`src/rtl/serial_pkg.sv`:
```
// Shared types and helpers for the serial transmitter.
package serial_pkg;

  // Transmitter frame states.
  typedef enum logic [1:0] {
    IDLE,
    START,
    DATA,
    STOP
  } state_t;

  // Counter width for a modulus of n, never narrower than one bit.
  function automatic int unsigned cnt_width(input int unsigned n);
    return (n > 1) ? $clog2(n) : 1;
  endfunction

endpackage

```
`src/rtl/bit_timer.sv`:
```
// Bit-period divider: tick marks the last clk cycle of each bit period.
module bit_timer
  import serial_pkg::*;
#(
  parameter int unsigned CLKS_PER_BIT = 4
) (
  input  logic clk,
  input  logic reset,
  input  logic clear,
  output logic tick
);

  localparam int unsigned CntW = cnt_width(CLKS_PER_BIT);
  localparam logic [CntW-1:0] LastCnt = CntW'(CLKS_PER_BIT - 1);

  logic [CntW-1:0] count;

  assign tick = (count == LastCnt);

  // Count 0..CLKS_PER_BIT-1 and wrap on tick; clear holds the count at zero.
  always_ff @(posedge clk or negedge reset) begin
    if (!reset) begin
      count <= '0;
    end else if (clear || tick) begin
      count <= '0;
    end else begin
      count <= count + CntW'(1);
    end
  end

endmodule

```
`src/rtl/serial_tx.sv`:
```
// Serial transmitter: start bit, DATA_W data bits LSB first, one stop bit.
module serial_tx
  import serial_pkg::*;
#(
  parameter int unsigned DATA_W       = 8,
  parameter int unsigned CLKS_PER_BIT = 4
) (
  input  logic              clk,
  input  logic              reset,
  input  logic [DATA_W-1:0] tx_data,
  input  logic              tx_valid,
  output logic              tx_ready,
  output logic              tx,
  output logic              busy
);

  localparam int unsigned BitW = $clog2(DATA_W + 1);
  localparam logic [BitW-1:0] LastBit = BitW'(DATA_W - 1);

  state_t            state;
  logic [BitW-1:0]   bit_cnt;
  logic [DATA_W-1:0] shreg;
  logic [DATA_W-1:0] shreg_shift;
  logic              tick;
  logic              timer_clear;

  assign tx_ready    = (state == IDLE);
  assign busy        = (state != IDLE);
  // Holding the timer cleared in IDLE makes START start at count zero.
  assign timer_clear = (state == IDLE);
  assign shreg_shift = shreg >> 1;

  bit_timer #(
    .CLKS_PER_BIT (CLKS_PER_BIT)
  ) u_bit_timer (
    .clk   (clk),
    .reset (reset),
    .clear (timer_clear),
    .tick  (tick)
  );

  // Frame FSM; tx is registered from the next state so it never glitches.
  always_ff @(posedge clk or negedge reset) begin
    if (!reset) begin
      state   <= IDLE;
      tx      <= 1'b1;
      bit_cnt <= '0;
      shreg   <= '0;
    end else begin
      case (state)
        IDLE: begin
          if (tx_valid) begin
            shreg <= tx_data;
            state <= START;
            tx    <= 1'b0;
          end
        end
        START: begin
          if (tick) begin
            state   <= DATA;
            tx      <= shreg[0];
            bit_cnt <= '0;
          end
        end
        DATA: begin
          if (tick) begin
            shreg <= shreg_shift;
            if (bit_cnt == LastBit) begin
              state   <= STOP;
              tx      <= 1'b1;
              bit_cnt <= '0;
            end else begin
              bit_cnt <= bit_cnt + BitW'(1);
              tx      <= shreg_shift[0];
            end
          end
        end
        STOP: begin
          if (tick) begin
            state <= IDLE;
          end
        end
        default: begin
          state <= IDLE;
          tx    <= 1'b1;
        end
      endcase
    end
  end

endmodule
```
`config.mk`:
```
export PLATFORM = ihp-sg13g2
export DESIGN_NAME = serial_tx
export DESIGN_NICKNAME = d
export VERILOG_FILES = /design/src/rtl/serial_pkg.sv /design/src/rtl/bit_timer.sv /design/src/rtl/serial_tx.sv
export SDC_FILE = /design/constraint.sdc
export NUM_CORES = 1
export LEC_CHECK = 0
export ABC_AREA = 1
export BUFFER_PORTS_ARGS = -buffer_cell sg13g2_buf_4
export CAP_MARGIN = 20
export CORE_AREA = 30 30 93 96
export DETAILED_ROUTE_END_ITERATION = 7
export DIE_AREA = 0 0 123 126
export SLEW_MARGIN = 20
export SYNTH_ARGS = -nofsm -noshare
export SYNTH_HDL_FRONTEND = slang
export SYNTH_HIERARCHICAL = 1
export SYNTH_SLANG_ARGS = --single-unit
export TNS_END_PERCENT = 5
```
`constraint.sdc`:
```
create_clock -name clk -period 2.3 [get_ports clk]
set_clock_uncertainty 0.2 [all_clocks]
set_input_delay 0.115 -clock clk [delete_from_list [all_inputs] [get_ports clk]]
set_output_delay 0.115 -clock clk [all_outputs]
set_load 0.005 [all_outputs]
```
# Word level (Yosys, flattened, before mapping)
# Index checks and enable logic that the tools add are counted.
# classes
mux	19
n_eq_ne	10
n_reduce_logical	10
n_addsub	2
# op_table
operator	count
$mux 8	2
$pmux 8 s2	1
$mux 2	6
$mux 4	3
$pmux 2 s4	1
$pmux 4 s2	1
$eq 2x2->1 const B	3
$ne 2x1->1 const B	3
$reduce_and 3->1	2
$reduce_bool 2->1	3
$reduce_and 5->1	1
$add 4x1->4 const B	1
$eq 4x3->1 const B	1
$mux 1	4
$ne 2x2->1 const B	2
$reduce_and 4->1	1
$pmux 1 s3	1
$reduce_bool 3->1	1
$add 2x1->2 const B	1
$eq 2x1->1 const B	1
$logic_not 2->1	1
$logic_or 1x1->1	1
# totals
wordCells	46
register_bits	17
output_inout_bits	3
input_bits	11

# Logic depth before layout (Yosys ltp)
# Gate-level depths: netlist of the first run.
# logic_depth
depth_word	4
ltp_mapped	7
depth_no_buf	6

# Hierarchy
# The synthesis of the first run kept the hierarchy.
# modules_own_cells
mod	n_inst	cells_each	seq_area_each_um2	area_each_um2
serial_tx	1	91	734.8	1398.9
bit_timer	1	9	98.0	157.9

# Worst setup path after synthesis of the first run
# Ideal clock, no wire load.
# synth_timing
path_kind	register to register
start	reg state[1]
end	reg shreg[5]
stages_incl_launch_ff	8
t_arrival_ps	682
setup_time_ps	120
t_required_ps	1980
period_less_slack_ps	1002
setup_slack_ps	1298
path_buffers	1
path_cell_list	dfrbpq_1 inv_4 nor2_2 nand2_2 nand2_2 buf_8 nor2_2 a21oi_2
# synth_between
elab_chain_len	3
word_cells_on_any_way	7
classes_between	eq/ne (3); mux (1); reduce/logical (3)
# synth_rtl
item	line	source
start: declaration	serial_tx.sv:20	state_t state;
start signal: assignment	serial_tx.sv:45	state <= IDLE;
start signal: assignment	serial_tx.sv:54	state <= START;
start signal: assignment	serial_tx.sv:60	state <= DATA;
$eq 2x2->1 / $logic_not 2->1 (equally long branches)	serial_tx.sv:50	case (state)
$ne 2x1->1 (no line) (tied with other cells)	-	
$reduce_and 3->1 (no line)	-	
end signal: assignment	serial_tx.sv:53	shreg <= tx_data;
end signal: assignment	serial_tx.sv:67	shreg <= shreg_shift;
end: declaration	serial_tx.sv:22	logic [DATA_W-1:0] shreg;
# Several ways; a longest one is shown, not always the timed one.
# A chain may end at the register's enable or synchronous reset.

# Worst setup path in the final report of the first run
# layout_timing
start	reg state[1]
end	reg shreg[2]
# The elaborated chain is that of the path after synthesis.

==> impl_metrics.csv, run 1 <==
group,metric,value,unit
clocking,cts_inserted_buffers,5,
routing,drc,0,
global_routing,grtUsageTotal,0.02654,
floorplanning,die-area,15500,um^2
clocking,clk_pin_slew_worst_paths,0.06,ns
logic_synthesis,synth.net_count,111,
logic_synthesis,area_of_the_mapped_netlist,1557,um^2
final_layout,sequential_cell_area,832.8,um^2
logic_synthesis,yosys-top-cells-area,"sg13g2_dfrbpq_1 53%, sg13g2_nor2_1 7.0%, sg13g2_a21oi_1 5.8%, sg13g2_o21ai_1 4.7%, sg13g2_inv_1 4.2%",
clocking,cts_resized,0,
global_routing,maximum_number_of_pins_on_one_net_before_global_route_repair,9,
timing,slew_violations,0,
routing,wl_per_cell,19.81,um
outcome,outcome,"finished, final reports clean",
clocking,clock_tree.buffer_depth,2,
routing,routed_wl,2.674,mm
worst_hold_path,hold_end,"u_bit_timer/count[0]$_DFF_PN0_",
timing,setup_repair_after_global_routing_missed_its_margin,"no",
logic_synthesis,postSynthRegisterBits,17,
placed_design,dpl_cell_area,1744,um^2
global_routing,residual_overflow_from_global_routing,0,
final_layout,drive_gt1_frac,0.2370,
final_layout,area_delta_synth_final,27.51,%
final_layout,n_antenna_cell,0,
global_routing,grt_pass1_wl,4.550,mm
power_and_ir_drop,total_power,1.026,mW
timing,slew-limit-headroom,0.9170,
timing,min_period,1.404,ns
logic_synthesis,ys_seq_area_frac,0.5350,
global_routing,antenna_found_initial,0,
worst_hold_path,worst_hold_path_type,"register to register",
timing,timing.final.crit_share,0.6103,
clocking,insertion_delay,0.19,ns
critical_path,timing.critical_path.cells,"inv_4 > nor2_2 > nand2_2 > nand2_2 > buf_1 > buf_1 > nor2_1 > a21oi_1",
timing,setup-tns-final,0,ns
logic_synthesis,area_fraction_of_the_dominant_cell_type_after_synthesis,0.5350,
clocking,cts_post_setup_buffers_inserted,0,
floorplanning,boundaryPins,14,
routing,viasPerCell,5.444,
final_layout,finalNetCount,145,
critical_path,critical_path_arrival,1.27,ns
critical_path,timing.critical_path.slowest_stage_cell,"sg13g2_dfrbpq_1",
clocking,cts.hold.buffers_added,11,
critical_path,reg2reg_from,"state[1]$_DFFE_PN0P_",
timing,clock.fmax,0.7124,GHz
routing,drtAntennaViolNets,0,
placed_design,buffer_ports.inserted,13,
logic_synthesis,post-synth-top-count-cell,"sg13g2_dfrbpq_1",
final_layout,multi_input_area,602.4,um^2
timing,number_of_max_fanout_violations_in_the_final_report,0,
worst_hold_path,startpoint_of_the_most_critical_hold_path,"u_bit_timer/count[0]$_DFF_PN0_",
power_and_ir_drop,power.ir.vdd_worst,2.691,mV
critical_path,worst-path-max-fanout,8,
global_routing,vias_in_the_first_global_route,792,
logic_synthesis,synth.lib_cells_used.distinct,19,
logic_synthesis,synthDominantAreaCellType,"sg13g2_dfrbpq_1",
job,maxCapViolCount,0,
routing,dr_total_vias,735,
floorplanning,initial_core_util,0.3882,
critical_path,worst-r2r-cell-count,8,
clocking,htree_num_levels,2,
timing,post-route-worst-setup-slack,0.8964,ns
placed_design,placement.setup.worst_slack,0.9065,ns
floorplanning,die-width,123,um
clocking,cts.sink_count,17,
logic_synthesis,synth_warnings,4,
logic_synthesis,synthFlopType,"sg13g2_dfrbpq_1",
critical_path,startpoint,"state[1]$_DFFE_PN0P_",
timing,final.hold.worst_slack,0.08560,ns
worst_hold_path,hold_depth,1,
routing,dr_iter_0_viols,51,
critical_path,worst_path_largest_cell_delay,0.27,ns
timing,finalHoldViolations,0,
critical_path,timing.rr.end,"shreg[2]$_DFFE_PN0P_",
timing,timing.final.setup_violations,0,
power_and_ir_drop,power_per_cell_area,516.8,nW/um^2
final_layout,final-instance-count-excl-fill,135,
logic_synthesis,post_synthesis_cell_count,100,
logic_synthesis,post_synth_top_cells,"17 x sg13g2_dfrbpq_1, 15 x sg13g2_nor2_1, 12 x sg13g2_inv_1",
final_layout,final_standard_cell_area_without_fillers,1985,um^2
critical_path,crit_type,"register to register",
placed_design,dpl.hpwl,2.078,mm
critical_path,r2r_slack,0.90,ns
floorplanning,coreArea,4010,um^2
placed_design,gpl.final_weighted_congestion,0.4776,
critical_path,worst_setup_path_start_kind,"register",
floorplanning,nWellTaps,0,
floorplanning,rows,17,
clocking,tritoncts,"built",
critical_path,required,2.16,ns
placed_design,dp_cells,116,
final_layout,fin_util,0.4950,
timing,worst_slew_pin_slew,0.2082,ns
routing,dr.pass1.iters,3,
critical_path,worst_setup_path_end_kind,"register",
clocking,cts-root-buf,"sg13g2_buf_2",
final_layout,filler_cell_count,243,
logic_synthesis,syn_avg_cell_area,15.57,um^2
power_and_ir_drop,total_leakage_power,138.5,nW
floorplanning,die_y,126,um
==> routing by layer <==
metal   wire [um]  part of all wire  track usage  up-vias
Metal4         25            0.0093            0        0
Metal5          0                 0            0        -
Metal3       1151              0.43      0.04255        8
Metal2       1497              0.56      0.06663      330
Metal1          -                 -            -      397
==> logic make-up (layout without fill, tap and decap cells) <==
kind of cell / after synthesis / count (layout) / synth area share
simple gates: 45 / 45 / 0.2471
compound gates: 21 / 21 / 0.1305
flops: 17 / 17 / 0.5350
buf+inv: 16 / 51 / 0.07809
xor+xnor: 1 / 1 / 0.009324
==> report_power, final <==
group / switching, mW / internal, mW
registers: 0.0491 / 0.550
clock network: 0.0678 / 0.0471
logic: 0.169 / 0.143
==> critical path, delay by kind of cell (launching register included) <==
family | cells | cell delay (ns)
compound gates | 1 | 0.07
buf+inv | 3 | 0.40
flops | 1 | 0.27
simple gates | 4 | 0.34
==> worst max-delay path by stage <==
stage,cells after the start,endpoint,slack (ns)
after global routing,8,shreg[3]$_DFFE_PN0P_,0.78
after floorplan,7,shreg[5]$_DFFE_PN0P_,1.30
after detailed placement,8,shreg[2]$_DFFE_PN0P_,0.91
after CTS,8,shreg[2]$_DFFE_PN0P_,0.90
final,8,shreg[2]$_DFFE_PN0P_,0.90
after global placement,7,shreg[2]$_DFFE_PN0P_,0.99
==> registers in the layout, indices dropped and copies added (netlist names) <==
name,cells
shreg,8
bit_cnt,4
state,2
u_bit_timer/count,2
tx,1
==> cells in the final DEF (no fill, tap or decap) <==
master and n:
sg13g2_a21oi_1 10, sg13g2_buf_1 5, sg13g2_buf_2 5, sg13g2_nand2_2 5
sg13g2_xnor2_1 1, sg13g2_a22oi_1 1, sg13g2_a21oi_2 2, sg13g2_nor2b_1 2
sg13g2_inv_2 1, sg13g2_dfrbpq_1 17, sg13g2_inv_4 1, sg13g2_o21ai_1 8
sg13g2_nand2_1 8, sg13g2_nand2b_1 7, sg13g2_nor2_2 5, sg13g2_nand3_1 1
sg13g2_dlygate4sd3_1 11, sg13g2_inv_1 15, sg13g2_nor2_1 15, sg13g2_nor3_1 2
sg13g2_buf_4 13
==> final cells by class <==
type | count | area share
Clock buffer | 5 | 0.02285
Clock inverter | 3 | 0.008227
Inverter | 14 | 0.04205
Multi-Input combinational cell | 67 | 0.3035
Sequential cell | 17 | 0.4196
Timing Repair Buffer | 29 | 0.2038
Power figures use the tool's default switching activity.
==> inputs of run 2 (changes only) <==
ABC_AREA = 0   (was 1)
clock period = 1.5 ns   (was 2.3 ns; I/O delays follow)
==> run 2 against run 1 <==
- clock power is 55% higher
- combinational power is 53% higher
- first-iteration DRC count is 35% lower
- critical path depth is 4 lower
- utilization is 0.77 points higher
- sequential share of layout area is 0.64 points lower
- largest cell class unchanged
- critical endpoint is now shreg[7]$_DFFE_PN0P_
- worst setup slack worse by 0.68 ns
- global-route usage is 0.052 points higher
- flip-flop and latch count stayed put
- power is 54% higher
- register-to-register slack worse by 0.68 ns
- non-clock buffer count is 3 higher
==> impl_metrics.csv, run 2 <==
group,metric,value,unit
placed_design,dpl_cell_area,1791,um^2
logic_synthesis,synthDominantAreaCellType,"sg13g2_dfrbpq_1",
floorplanning,boundaryPins,14,
global_routing,antenna_found_initial,0,
clocking,tritoncts,"built",
global_routing,grt_pass1_wl,4.536,mm
critical_path,startpoint,"state[0]$_DFFE_PN0P_",
critical_path,worst_path_largest_cell_delay,0.39,ns
final_layout,sequential_cell_area,832.8,um^2
global_routing,residual_overflow_from_global_routing,0,
critical_path,required,1.38,ns
logic_synthesis,yosys-top-cells-area,"sg13g2_dfrbpq_1 52%, sg13g2_o21ai_1 7.9%, sg13g2_a21oi_1 6.8%, sg13g2_and2_1 6.2%, sg13g2_nand2_1 5.4%",
critical_path,worst_setup_path_end_kind,"register",
logic_synthesis,area_of_the_mapped_netlist,1602,um^2
timing,worst_slew_pin_slew,0.2327,ns
timing,setup-tns-final,0,ns
routing,dr_total_vias,744,
final_layout,layout_common_cells,"17 x sg13g2_dfrbpq_1, 14 x sg13g2_o21ai_1, 13 x sg13g2_buf_4",
outcome,outcome,"finished, final reports clean",
floorplanning,initial_core_util,0.3995,
logic_synthesis,post-synth-top-count-cell,"sg13g2_dfrbpq_1",
final_layout,drive_gt1_frac,0.1493,
global_routing,vias_in_the_first_global_route,765,
routing,dr_iter_0_viols,33,
routing,viasPerCell,5.552,
logic_synthesis,ys_seq_area_frac,0.5198,
final_layout,final-instance-count-excl-fill,134,
floorplanning,coreArea,4010,um^2
critical_path,worst-r2r-cell-count,4,
logic_synthesis,area_fraction_of_the_dominant_cell_type_after_synthesis,0.5198,
placed_design,gpl.final_weighted_congestion,0.4851,
final_layout,layout_commonest_cell,"sg13g2_dfrbpq_1",
power_and_ir_drop,power.ir.vdd_worst,5.439,mV
timing,finalHoldViolations,0,
final_layout,area_delta_synth_final,25.82,%
critical_path,worst-path-max-fanout,8,
timing,timing.final.setup_violations,0,
logic_synthesis,synth.lib_cells_used.distinct,21,
routing,drtAntennaViolNets,0,
timing,slew_violations,0,
critical_path,critical_path.top_delay_family,"buffers and inverters",
critical_path,timing.critical_path.slowest_stage_cell,"sg13g2_dlygate4sd3_1",
logic_synthesis,synth_comb_area_leader,"simple AND/OR/NAND/NOR gates",
power_and_ir_drop,power_per_cell_area,781.4,nW/um^2
placed_design,buffer_ports.inserted,13,
critical_path,path_buf_inv,1,
logic_synthesis,synth_xor_xnor_area_share,0.01812,
final_layout,n_antenna_cell,0,
timing,setup_repair_after_global_routing_missed_its_margin,"no",
timing,slew-limit-headroom,0.9072,
final_layout,layout_top_registers,"shreg (8), bit_cnt (4)",
final_layout,multi_input_area,676.8,um^2
floorplanning,nWellTaps,0,
logic_synthesis,synth_mux_area_frac,0.01133,
clocking,clk_pin_slew_worst_paths,0.05,ns
floorplanning,die-width,123,um
clocking,clock_tree.buffer_depth,2,
logic_synthesis,post_synth_top_cells,"17 x sg13g2_dfrbpq_1, 14 x sg13g2_o21ai_1, 12 x sg13g2_a21oi_1, 12 x sg13g2_nand2_1, 11 x sg13g2_and2_1",
floorplanning,rows,17,
global_routing,maximum_number_of_pins_on_one_net_before_global_route_repair,9,
worst_hold_path,worst_hold_path_type,"input pin to register",
routing,routed_wl,2.782,mm
timing,min_period,1.287,ns
routing,drc,0,
floorplanning,die_y,126,um
placed_design,dpl.hpwl,2.048,mm
logic_synthesis,synth-compound-area-share,0.1846,
timing,timing.final.crit_share,0.8579,
logic_synthesis,synth.net_count,109,
clocking,cts_resized,0,
logic_synthesis,postSynthRegisterBits,17,
clocking,cts-root-buf,"sg13g2_buf_2",
final_layout,finalNetCount,144,
global_routing,grtUsageTotal,0.02706,
worst_hold_path,startpoint_of_the_most_critical_hold_path,"tx_valid",
power_and_ir_drop,total_leakage_power,133.1,nW
clocking,cts.hold.buffers_added,10,
floorplanning,die-area,15500,um^2
critical_path,critical_path_arrival,1.16,ns
clocking,cts_inserted_buffers,5,
final_layout,final_standard_cell_area_without_fillers,2016,um^2
clocking,cts_post_setup_buffers_inserted,0,
routing,dr.pass1.iters,4,
logic_synthesis,simple_gate_area_share_of_the_yosys_netlist,0.2084,
routing,wl_per_cell,20.76,um
worst_hold_path,hold_end,"shreg[6]$_DFFE_PN0P_",
final_layout,top_register,"shreg",
logic_synthesis,post_synthesis_cell_count,98,
worst_hold_path,hold_depth,4,
critical_path,worst_setup_path_start_kind,"register",
critical_path,r2r_slack,0.21,ns
logic_synthesis,syn_avg_cell_area,16.35,um^2
critical_path,reg2reg_from,"state[0]$_DFFE_PN0P_",
timing,number_of_max_fanout_violations_in_the_final_report,0,
critical_path,timing.critical_path.cells,"nor2_1 > nand3_1 > dlygate4sd3_1 > nand2_1",
final_layout,filler_cell_count,253,
clocking,cts.sink_count,17,
final_layout,largest_register_ffs,8,
logic_synthesis,synth_warnings,4,
critical_path,crit_type,"register to register",
logic_synthesis,synthFlopType,"sg13g2_dfrbpq_1",
critical_path,timing.rr.end,"shreg[7]$_DFFE_PN0P_",
clocking,htree_num_levels,2,
power_and_ir_drop,total_power,1.575,mW
clocking,insertion_delay,0.19,ns
job,maxCapViolCount,0,
placed_design,dp_cells,116,
timing,clock.fmax,0.7770,GHz
==> run 2: cell types whose count changed after synthesis, moves of 2 or more <==
cell | before | now
sg13g2_nor2_1 | 15 | 5
sg13g2_nand3b_1 | 0 | 2
sg13g2_and2_1 | 0 | 11
sg13g2_inv_1 | 12 | 5
sg13g2_a21oi_2 | 2 | 0
sg13g2_nor2_2 | 5 | 0
sg13g2_a21oi_1 | 10 | 12
sg13g2_a21o_1 | 0 | 3
sg13g2_buf_2 | 0 | 2
sg13g2_nand2b_1 | 7 | 2
sg13g2_o21ai_1 | 8 | 14
sg13g2_nand2_1 | 8 | 12
sg13g2_nand2_2 | 5 | 0
==> run 2: layer usage <==
layer   vias to the layer above  routed length (um)  global-route usage  part of all wire
Metal2                      324                1617             0.07200              0.58
Metal1                      414                   -                   -                 -
Metal5                        -                   0                   0                 0
Metal4                        0                  24                   0            0.0086
Metal3                        6                1139             0.04030              0.41
==> run 2: layout make-up <==
class                           count  area share
Timing Repair Buffer               32      0.2070
Multi-Input combinational cell     72      0.3357
Inverter                            5     0.01350
Sequential cell                    17      0.4131
Clock inverter                      3    0.008101
Clock buffer                        5     0.02250
==> run 2: report_power, final <==
part	internal (mW)	switching (mW)	total [mW]
Clock	0.0722	0.106	0.178
Sequential	0.846	0.0765	0.922
Combinational	0.242	0.233	0.475
Total	1.16	0.415	1.58
==> run 2: worst reg2reg max path: stages, from the launching register on <==
cell and delay [ns]:
sg13g2_dfrbpq_1 0.24, sg13g2_nor2_1 0.20, sg13g2_nand3_1 0.11, sg13g2_dlygate4sd3_1 0.39, sg13g2_nand2_1 0.04
==> run 2: worst max-delay path by stage <==
| stage | cells past startpoint | slack [ns] | endpoint |
|---|---|---|---|
| 2_1_floorplan | 6 | 0.36 | tx$_DFFE_PN1P_ |
| 3_3_place_gp | 5 | 0.32 | shreg[4]$_DFFE_PN0P_ |
| 3_5_place_dp | 5 | 0.26 | shreg[4]$_DFFE_PN0P_ |
| 4_1_cts | 4 | 0.20 | shreg[7]$_DFFE_PN0P_ |
| 5_1_grt | 4 | 0.1 | shreg[7]$_DFFE_PN0P_ |
| 6_report | 4 | 0.21 | shreg[7]$_DFFE_PN0P_ |
==> run 2: cell families (layout without fill, tap and decap cells) <==
logic type | Yosys count | in the layout
and+or+nand+nor | 38 | 38
buffers and inverters | 9 | 45
xor gates and xnor gates | 2 | 2
muxes | 1 | 1
DFF | 17 | 17
AOI/OAI and AO/OA | 31 | 31
==> run 2: stage by stage <==
step / utilization / hold WS [ns] / setup slack (ns)
2_1_floorplan: - / -0.02799 / 0.3609
3_3_place_gp: 0.4466 / 0.05153 / 0.3165
3_5_place_dp: 0.4466 / 0.05148 / 0.2593
4_1_cts: 0.5027 / 0.08212 / 0.1982
5_1_grt: 0.5027 / 0.09167 / 0.09726
6_report: 0.5027 / 0.07736 / 0.2131
